### src/rtl/pipe_mem_arb.sv
// Single-port memory arbiter sharing one fixed-latency memory between IF and MEM stages.
// Define PIPE_MEM_ARB_FAIR_EN to alternate winners under contention (default: fixed DM priority).
module pipe_mem_arb #(
  parameter int MEM_LAT = 2
) (
  input  logic        clk,
  input  logic        clrn,
  input  logic        if_req,
  input  logic [31:0] if_addr,
  output logic        if_gnt,
  output logic        if_rvalid,
  output logic [31:0] if_rdata,
  input  logic        dm_req,
  input  logic        dm_we,
  input  logic [31:0] dm_addr,
  input  logic [31:0] dm_wdata,
  output logic        dm_gnt,
  output logic        dm_rvalid,
  output logic [31:0] dm_rdata,
  output logic        mem_en,
  output logic        mem_we,
  output logic [31:0] mem_addr,
  output logic [31:0] mem_wdata,
  input  logic [31:0] mem_rdata,
  output logic        stall_if,
  output logic        stall_dm
);

  typedef enum logic [1:0] {IDLE, BUSY_IF, BUSY_DM} state_t;

  localparam logic [2:0] LAT = 3'(MEM_LAT);

  state_t     state, state_nxt;
  logic [2:0] cnt, cnt_nxt;
  logic       we_q, we_nxt;
  logic       done, rv_if, rv_dm, pend_if, pend_dm;
  logic       grant, pick_dm, gnt_if_w, gnt_dm_w;

  assign done  = (state != IDLE) && (cnt == 3'd1);
  assign rv_if = done && (state == BUSY_IF);
  assign rv_dm = done && (state == BUSY_DM);

  // A requester whose transaction completes this cycle is not asking for another one yet.
  assign pend_if = if_req && !rv_if;
  assign pend_dm = dm_req && !rv_dm;

`ifdef PIPE_MEM_ARB_FAIR_EN
  logic last_dm;

  always_ff @(posedge clk or negedge clrn) begin
    if (!clrn)         last_dm <= 1'b0;
    else if (gnt_dm_w) last_dm <= 1'b1;
    else if (gnt_if_w) last_dm <= 1'b0;
  end

  assign pick_dm = pend_dm && !(pend_if && last_dm);
`else
  assign pick_dm = pend_dm;
`endif

  // NOTE: clrn gates the combinational grant so every output reads 0 while reset is held.
  assign grant    = clrn && ((state == IDLE) || done) && (pend_if || pend_dm);
  assign gnt_dm_w = grant && pick_dm;
  assign gnt_if_w = grant && !pick_dm;

  // NOTE: sequential state uses non-blocking assignments so all registers update together.
  always_ff @(posedge clk or negedge clrn) begin
    if (!clrn) begin
      state <= IDLE;
      cnt   <= 3'd0;
      we_q  <= 1'b0;
    end else begin
      state <= state_nxt;
      cnt   <= cnt_nxt;
      we_q  <= we_nxt;
    end
  end

  // NOTE: defaults at the top of each always_comb keep every path assigned, so no latches.
  always_comb begin
    state_nxt = state;
    cnt_nxt   = cnt;
    we_nxt    = we_q;
    if (grant) begin
      state_nxt = gnt_dm_w ? BUSY_DM : BUSY_IF;
      cnt_nxt   = LAT;
      we_nxt    = gnt_dm_w && dm_we;
    end else if (done) begin
      state_nxt = IDLE;
      cnt_nxt   = 3'd0;
    end else if (state != IDLE) begin
      cnt_nxt = cnt - 3'd1;
    end
  end

  always_comb begin
    if_gnt    = gnt_if_w;
    dm_gnt    = gnt_dm_w;
    mem_en    = grant;
    mem_we    = 1'b0;
    mem_addr  = 32'h0;
    mem_wdata = 32'h0;
    if_rvalid = rv_if;
    dm_rvalid = rv_dm;
    if_rdata  = 32'h0;
    dm_rdata  = 32'h0;
    stall_if  = clrn && pend_if;
    stall_dm  = clrn && pend_dm;
    if (gnt_dm_w) begin
      mem_we    = dm_we;
      mem_addr  = dm_addr;
      mem_wdata = dm_wdata;
    end else if (gnt_if_w) begin
      mem_addr = if_addr;
    end
    if (rv_if)          if_rdata = mem_rdata;
    if (rv_dm && !we_q) dm_rdata = mem_rdata;
  end

endmodule

### config.mk
export PLATFORM = asap7
export DESIGN_NAME = pipe_mem_arb
export DESIGN_NICKNAME = d
export VERILOG_FILES = /design/src/rtl/pipe_mem_arb.sv
export SDC_FILE = /design/constraint.sdc
export NUM_CORES = 1
export LEC_CHECK = 0
export BUFFER_PORTS_ARGS = -buffer_cell BUFx2_ASAP7_75t_R
export CORE_ASPECT_RATIO = 0.6
export CORE_UTILIZATION = 40
export CORNER = TC
export DETAILED_ROUTE_END_ITERATION = 8
export MAX_ROUTING_LAYER = M5
export PLACE_DENSITY = 0.89
export SLEW_MARGIN = 40
export SYNTH_ARGS = -nofsm -noshare
export SYNTH_HDL_FRONTEND = slang
export SYNTH_SLANG_ARGS = --single-unit
### constraint.sdc
# times in ps, capacitances in fF
create_clock -name clk -period 410 [get_ports clk]
set_input_delay 61.5 -clock clk [delete_from_list [all_inputs] [get_ports clk]]
set_output_delay 61.5 -clock clk [all_outputs]
set_load 2 [all_outputs]
==> metrics.md, run 1 <==
| Metric | Value |
|---|---|
| H-tree depth | `1` |
| Tcrit/Tclk final | `97.5%` |
| Asr flop ratio synth | `100%` |
| Vias/cell | `6.81` |
| Crit path required time | `349 ps` |
| Number of max-slew violations in the final report | `0` |
| Final design utilization | `68.2%` |
| Syn_area_per_cell | `0.0997 um^2` |
| Top cell type by total area after synthesis | `AND2x2` |
| Cells after Synth | `306` |
| Largest net degree at the start of global routing | `67` |
| Yosys reg bits | `6` |
| Max Clock Freq | `2500 MHz` |
| First DRT Iteration DRCs | `64` |
| TritonCTS clock tree | `done` |
| Fin crit period | `400 ps` |
| Clock Tree Buf Depth | `2` |
| I/O Pins | `269` |
| Port Buffers | `268` |
| Width of the die | `13.3 um` |
| Yosys cell types | `27` |
| Total core area | `72.8 um^2` |
| Most frequent cells in the layout | `BUFx2, AND2x2, AND3x1` |
| Leakage | `0.0569 uW` |
| Setup Skew | `0.890 ps` |
| Vias in the first global route | `3766` |
| Rows | `24` |
| Detailed Place HPWL | `1060 um` |
| ANT nets after route | `0` |
| Syn. warnings | `1` |
| Crit. End Element | `output port` |
| Top cells by area, synth | `AND2x2, AND3x1, OA211x2` |
| CP max FO | `33` |
| Power per cell area | `7150 nW/um^2` |
| Most common cell after layout, fill and taps aside | `BUFx2` |
| Fin nets | `690` |
| Residual DRC | `0` |
| Number of diodes | `0` |
| Sequential area share after synthesis | `7.45%` |
| CTS clock-pin slew for the worst setup and hold paths | `11 ps` |
| Initial DRT Pass Iterations | `4` |
| Hold crit path type | `in2async` |
| CTS sink count | `6` |
| CP arrival | `338 ps` |
| Most used DFF post-synth | `DFFASRHQNx1` |
| Routed WL | `1280 um` |
| Crit Path Class | `reg2out` |
| Root Buffer | `BUFx4` |
| Endpoints failing setup | `0` |
| Unrepaired setup endpoints after global routing | `false` |
| Gpl congestion | `0.670` |
| Setup TNS | `0 ps` |
| Mapped Area | `30.5 um^2` |
| Synth top area share | `28.7%` |
| Max VDD drop | `2.83 mV` |
| First-pass GRT wire length | `1900 um` |
| Initial core utilization | `41.9%` |
| Skew-Pair Late Insertion Delay | `45 ps` |
| Share of cells above drive strength 1 | `83.1%` |
| Num CTS Buffers | `3` |
| Via count | `4106` |
| MaxCap Viol Count | `0` |
| Hold_buf cts | `0` |
| Total gr overflow | `0` |
| Status | `complete, no violations` |
| Final count of hold timing violations | `0` |
| GRT Total Usage | `16.3%` |
| Die H | `8.77 um` |
| Area delta synth->final | `62.6%` |
| Avg WL per Cell | `2.12 um` |
| Slew @ Worst Pin | `120 ps` |
| Startpoint Class | `register` |
| Max-slew headroom | `62.5%` |
| Die area | `116 um^2` |
==> Yosys cell counts, types with 2 or more instances <==
master       count
AND2x2         100
AND3x1          68
OA21x2          34
OA211x2         32
BUFx2           25
BUFx3            7
DFFASRHQNx1      6
INVx1            6
BUFx6f           3
OR2x2            3
BUFx12f          2
NOR2x1           2
OR4x1            2
OR5x1            2
XNOR2x2          2
==> timing repair <==
item	4_1_cts	5_1_grt
setup buffers	0	1
gates resized for setup	1	7
gates cloned	0	1
pin swaps	0	1
setup endpoints to repair	32	64
==> sequential cells by signal (all words and copies together), names as in the netlist <==
register and flops:
cnt 3, state 2, we_q 1
==> logic make-up (layout without fill, tap and decap cells) <==
group           count (synthesis)  in the layout  synth area share (%)
simple gates                  181            181                  53.1
compound gates                 69             69                  24.8
buf+inv                        46            290                  12.9
flops                           6              6                  7.45
xor+xnor                        3              3                  1.58
other cells                     1              6                 0.143
==> layer usage <==
| layer | GRT usage (%) | wire length, um | vias to the layer above |
|---|---|---|---|
| M3 | 21.4 | 502 | 434 |
| M7 | - | 0 | - |
| M5 | 6.55 | 134 | 0 |
| M2 | 27.6 | 445 | 1973 |
| M4 | 6.50 | 198 | 151 |
| M6 | - | 0 | 0 |
| M1 | - | - | 1548 |
==> final timing paths <==
check / from / to / slack (ps) / cells after the start
min in group clk: dm_we / we_q / 39 / 3
setup reg to reg: cnt[0] / cnt[1] / 120 / 5
setup / recovery: state[0] / mem_addr[2] / 10 / 6
hold / removal: clrn / state[0] / 16 / 1
hold reg to reg: we_q / we_q / 59 / 1
max in group asynchronous: clrn / state[1] / 383 / 1
==> critical path, cell delays in order, from the launching register on <==
cell         delay (ps)
DFFASRHQNx1          73
INVx1                22
OR4x2                71
BUFx6f               36
AND3x1               30
OA21x2               23
BUFx2                22
==> through the flow <==
| stage | power [uW] | hold slack [ps] | instances | setup slack (ps) | cell area [um^2] |
|---|---|---|---|---|---|
| after CTS | 351 | 14.7 | 601 | 0.523 | 49.3 |
| final | 355 | 15.8 | 603 | 10.2 | 49.6 |
| after global routing | 367 | 15.1 | 603 | 2.67 | 49.6 |
| after detailed placement | 330 | 59.2 | 598 | 41.9 | 49.0 |
| after global placement | 327 | 56.3 | 598 | 47.1 | 49.0 |
| after floorplan | 261 | 40.3 | 311 | 98.7 | 30.7 |
==> area by class of cell <==
class	count	area, um^2
inverter	8	0.467
sequential	6	2.27
timing repair inverter	1	0.0875
fill	415	23.2
tap	48	1.40
clock buffer	3	0.306
timing repair buffer	278	20.5
multi-input combinational	253	24.3
tie	6	0.262
==> where the power goes <==
group	total [uW]	internal, uW	switching [uW]
logic	293	147	147
clock network	19.2	13.0	6.16
registers	42.3	30.2	12.1
total	355	190	165
Power figures use the tool's default switching activity.
==> run 2, diff against run 1 <==
--- a/config.mk
+++ b/config.mk
@@ -6,7 +6,7 @@
 export NUM_CORES = 1
 export LEC_CHECK = 0
 export BUFFER_PORTS_ARGS = -buffer_cell BUFx2_ASAP7_75t_R
-export CORE_ASPECT_RATIO = 0.6
+export CORE_ASPECT_RATIO = 2
 export CORE_UTILIZATION = 40
 export CORNER = TC
 export DETAILED_ROUTE_END_ITERATION = 8
==> metrics.md, run 2 (synthesis results as in run 1) <==
| Metric | Value |
|---|---|
| GRT Total Usage | `15.5%` |
| Psw | `161 uW` |
| Port Buffers | `268` |
| CP max stage cell | `DFFASRHQNx1` |
| H-tree depth | `1` |
| M4 WL | `148 um` |
| Hold crit path type | `in2async` |
| Setup slack, reg-to-reg | `135 ps` |
| Leakage | `0.0565 uW` |
| Final count of hold timing violations | `0` |
| Max FFs per register | `3` |
| TritonCTS clock tree | `done` |
| Die H | `14.4 um` |
| Power per cell area | `6870 nW/um^2` |
| Hold slack | `15.0 ps` |
| Largest Register | `cnt` |
| ANT nets after route | `0` |
| Setup Skew | `0.863 ps` |
| Max VDD drop | `2.02 mV` |
| Rows | `45` |
| Worst path cell trace | `NAND2x2 -> OR4x2 -> NAND3x2 -> INVx3 -> AND2x2 -> BUFx2` |
| Unrepaired setup endpoints after global routing | `false` |
| Slew @ Worst Pin | `116 ps` |
| Setup bufs post-CTS | `0` |
| Wl on M2 | `391 um` |
| Residual DRC | `0` |
| I/O Pins | `269` |
| Width of the die | `8.18 um` |
| Avg WL per Cell | `1.88 um` |
| Via count | `3948` |
| Num CTS Buffers | `3` |
| Skew-Pair Late Insertion Delay | `44 ps` |
| Slowest stage delay, CP | `73 ps` |
| CTS sink count | `6` |
| CTS clock-pin slew for the worst setup and hold paths | `11 ps` |
| Initial core utilization | `41.2%` |
| Int Pwr | `187 uW` |
| Largest net degree at the start of global routing | `67` |
| First-pass GRT wire length | `1800 um` |
| Crit path required time | `349 ps` |
| Initial DRT Pass Iterations | `3` |
| Most frequent cells in the layout | `BUFx2, AND2x2, AND3x1` |
| MaxCap Viol Count | `0` |
| Area delta synth->final | `65.7%` |
| Root Buffer | `BUFx4` |
| Seq pwr share | `12.8%` |
| Most common cell after layout, fill and taps aside | `BUFx2` |
| Number of diodes | `0` |
| CP max FO | `35` |
| Hold_buf cts | `0` |
| Top sig layer | `M5` |
| Clock Tree Buf Depth | `2` |
| Switch share | `46.3%` |
| Share of cells above drive strength 1 | `82.8%` |
| M3 wire len | `565 um` |
| Fin nets | `688` |
| Vias in the first global route | `3850` |
| Total core area | `74.1 um^2` |
| Startpoint Class | `register` |
| Max Clock Freq | `2500 MHz` |
| Setup TNS | `0 ps` |
| First DRT Iteration DRCs | `111` |
| Gpl congestion | `0.657` |
| Crit Path Class | `reg2out` |
| Buffers & Inverters on Critical Path | `2` |
| Endpoints failing setup | `0` |
| Clock share of power | `5.3%` |
| Crit. End Element | `output port` |
| CP arrival | `339 ps` |
| Detailed Place HPWL | `1020 um` |
| Total gr overflow | `0` |
| Die area | `117 um^2` |
| Max-slew headroom | `63.9%` |
| Routed WL | `1210 um` |
| Comb power frac | `81.9%` |
| Number of max-slew violations in the final report | `0` |
| Top flop regs | `cnt: 3 flops, state: 2 flops, we_q: 1 flops` |
| Fin crit period | `401 ps` |
| Fill count | `432` |
| Tcrit/Tclk final | `97.7%` |
| Vias/cell | `6.14` |
| Delay-heaviest family, CP | `simple AND/OR/NAND/NOR gates` |
| Status | `complete, no violations` |
==> run 2: changes by cell type in the layout (fill, tap and decap cells not counted) <==
cell    previous run  this run
OR4x2              2         1
OR4x1              0         1
INVx4              2         1
BUFx6f             2         1
BUFx3              8         7
INVx3              0         1
==> run 2: layer usage <==
layer,vias up,track usage (%)
M7,-,-
M4,132,5.09
M3,389,23.9
M6,0,-
M5,0,5.77
M1,1544,-
M2,1883,23.4
==> run 2: power groups by stage <==
stage / Combinational [uW] / Clock, uW / Sequential [uW]
after global placement: 280 / 0 / 44.4
final: 285 / 18.5 / 44.6
after global routing: 297 / 19.9 / 45.5
after floorplan: 219 / 0 / 42.1
after CTS: 284 / 18.7 / 44.6
after detailed placement: 283 / 0 / 44.9
==> run 2: final cells by class <==
| class | count | area [um^2] | area share (%) |
|---|---|---|---|
| multi-input cells | 253 | 24.3 | 48.0 |
| repair buffers | 276 | 20.3 | 40.1 |
| well taps | 90 | 2.62 | 5.19 |
| flip-flops and latches | 6 | 2.27 | 4.50 |
| inverters | 8 | 0.452 | 0.894 |
| clock buffers | 3 | 0.306 | 0.605 |
| tie cells | 6 | 0.262 | 0.519 |
| repair inverters | 1 | 0.0875 | 0.173 |
==> run 2: through the flow <==
| step | std cells | worst slack, ps | util [%] | power [uW] | area (um^2) |
|---|---|---|---|---|---|
| after floorplan | 311 | 98.7 | - | 261 | 30.7 |
| after global placement | 639 | 45.4 | 67.6 | 325 | 50.1 |
| after detailed placement | 639 | 40.4 | 67.6 | 328 | 50.1 |
| after CTS | 642 | 3.12 | 68.1 | 348 | 50.5 |
| after global routing | 643 | 0.325 | 68.2 | 362 | 50.6 |
| final | 643 | 9.26 | 68.2 | 348 | 50.6 |
==> run 2: timing repair <==
action,in CTS,in global routing
cloned,0,1
endpoints found under the setup margin,32,34
resized for setup,2,1
==> run 2: path summary, 6_finish.rpt <==
kind / cells after the start / startpoint / end
setup reg to reg: 5 / cnt[0] / state[0]
min in group clk: 3 / dm_we / we_q
setup / recovery: 6 / cnt[1] / mem_wdata[24]
hold reg to reg: 1 / we_q / we_q
hold / removal: 1 / clrn / we_q
max in group asynchronous: 1 / clrn / state[1]
==> run 2: worst reg2reg max path: stages (launching register included) <==
cell and delay [ps]:
DFFASRHQNx1 80, INVx1 25, AO33x2 41, BUFx3 49
AND3x1 38, OA21x2 25
==> run 3, diff against run 2 <==
--- a/config.mk
+++ b/config.mk
@@ -6,12 +6,16 @@
 export NUM_CORES = 1
 export LEC_CHECK = 0
 export BUFFER_PORTS_ARGS = -buffer_cell BUFx2_ASAP7_75t_R
+export CELL_PAD_IN_SITES_DETAIL_PLACEMENT = 0
+export CELL_PAD_IN_SITES_GLOBAL_PLACEMENT = 1
 export CORE_ASPECT_RATIO = 2
-export CORE_UTILIZATION = 40
+export CORE_UTILIZATION = 25
 export CORNER = TC
 export DETAILED_ROUTE_END_ITERATION = 8
+export GPL_ROUTABILITY_DRIVEN = 0
+export GPL_TIMING_DRIVEN = 0
 export MAX_ROUTING_LAYER = M5
-export PLACE_DENSITY = 0.89
+export PLACE_DENSITY_LB_ADDON = 0.1
 export SLEW_MARGIN = 40
 export SYNTH_ARGS = -nofsm -noshare
 export SYNTH_HDL_FRONTEND = slang
==> metrics.md, run 3 (synthesis results as in run 1) <==
| Metric | Value |
|---|---|
| Clock Tree Buf Depth | `2` |
| Area delta synth->final | `76.4%` |
| Most frequent cells in the layout | `BUFx2, AND2x2, AND3x1` |
| H-tree depth | `1` |
| Vias/cell | `5.64` |
| Fin crit period | `398 ps` |
| First DRT Iteration DRCs | `30` |
| Share of cells above drive strength 1 | `83.5%` |
| Routed WL | `1330 um` |
| Number of max-slew violations in the final report | `0` |
| Max-slew headroom | `80.7%` |
| CTS clock-pin slew for the worst setup and hold paths | `11 ps` |
| CP max FO | `10` |
| Vias in the first global route | `4017` |
| Crit Path Class | `reg2out` |
| Width of the die | `9.81 um` |
| Most common cell after layout, fill and taps aside | `BUFx2` |
| Fin area | `53.8 um^2` |
| Slew @ Worst Pin | `61.6 ps` |
| Max VDD drop | `1.36 mV` |
| Number of diodes | `0` |
| TritonCTS clock tree | `done` |
| Fin nets | `716` |
| Hold crit path type | `in2async` |
| First-pass GRT wire length | `2000 um` |
| MaxCap Viol Count | `0` |
| Status | `complete, no violations` |
| Wl on M2 | `431 um` |
| Largest net degree at the start of global routing | `11` |
| Residual DRC | `0` |
| Avg WL per Cell | `1.91 um` |
| Port Buffers | `267` |
| Power per cell area | `6950 nW/um^2` |
| GRT Total Usage | `11.7%` |
| Die H | `17.6 um` |
| ANT nets after route | `0` |
| Num CTS Buffers | `3` |
| Top flop regs | `cnt: 3 flops, state: 2 flops, we_q: 1 flops` |
| Unrepaired setup endpoints after global routing | `false` |
| Tcrit/Tclk final | `97.0%` |
| Initial DRT Pass Iterations | `3` |
| Hold_buf cts | `0` |
| Root Buffer | `BUFx4` |
| Via count | `3918` |
| DP Area | `53.5 um^2` |
| Setup bufs post-CTS | `0` |
| Max Clock Freq | `2510 MHz` |
| Die area | `173 um^2` |
| Startpoint Class | `register` |
| CP arrival | `336 ps` |
| Skew-Pair Late Insertion Delay | `45 ps` |
| CTS sink count | `6` |
| Rows | `57` |
| Setup Skew | `1.08 ps` |
| Max FFs per register | `3` |
| Total core area | `120 um^2` |
| Initial core utilization | `25.5%` |
| Leakage | `0.0610 uW` |
| Crit path required time | `349 ps` |
| Crit. End Element | `output port` |
| M3 wire len | `597 um` |
| I/O Pins | `269` |
| Total gr overflow | `0` |
| Detailed Place HPWL | `1190 um` |
| Endpoints failing setup | `0` |
| Post_cts resized | `0` |
| Setup TNS | `0 ps` |
| Largest Register | `cnt` |
| Final count of hold timing violations | `0` |
| M4 WL | `127 um` |
run 3: worst paths after layout:
check                           startpoint            end  slack (ps)  cells past startpoint
worst min-delay path                  clrn         cnt[1]          15                      1
worst min register to register      cnt[2]         cnt[2]          90                      2
min in group clk                     dm_we           we_q          37                      3
max in group asynchronous             clrn       state[0]         385                      1
worst max register to register      cnt[1]       state[0]         150                      5
worst max-delay path                cnt[1]  mem_wdata[13]          12                      8
run 3: cell type report:
cell class | instances | area [um^2]
buffer | 38 | 3.51
clock buffer | 3 | 0.306
fill | 709 | 65.8
inverter | 8 | 0.423
multi-input combinational | 253 | 24.3
sequential | 6 | 2.27
tap | 114 | 3.32
tie | 6 | 0.262
timing repair buffer | 267 | 19.5
run 3: worst max-delay path, stage by stage (launching register included):
cell         delay [ps]
DFFASRHQNx1          77
AND2x2               33
AO33x2               39
BUFx6f               22
NAND3x2              23
INVx3                18
BUFx3                30
AND2x2               24
BUFx2                21
run 3: per-layer routing:
| layer | track usage (%) | part of all wire [%] | vias to the layer above |
|---|---|---|---|
| M5 | 6.36 | 13 | 0 |
| M7 | - | 0 | - |
| M1 | - | - | 1600 |
| M4 | 2.89 | 9.6 | 133 |
| M3 | 17.8 | 45 | 322 |
| M2 | 16.8 | 32 | 1863 |
| M6 | - | 0 | 0 |
run 3: where the power goes:
group / switching (uW) / leakage (uW) / internal [uW] / total [uW]
Combinational: 147 / 0.0596 / 164 / 311
Sequential: 14.2 / 0.00104 / 30.2 / 44.4
Clock: 6.17 / 0.000358 / 13.0 / 19.2
Total: 167 / 0.0610 / 207 / 374
run 3: through the flow:
stage,utilization (%),cells,setup WS [ps],hold slack [ps],power (uW)
floorplan,-,311,98.7,40.3,261
global placement,44.7,692,52.0,62.5,357
detailed placement,44.7,692,50.6,62.6,359
CTS,45.0,695,11.4,15.2,379
global route,45.0,695,1.29,16.0,393
finish,45.0,695,12.2,14.9,374
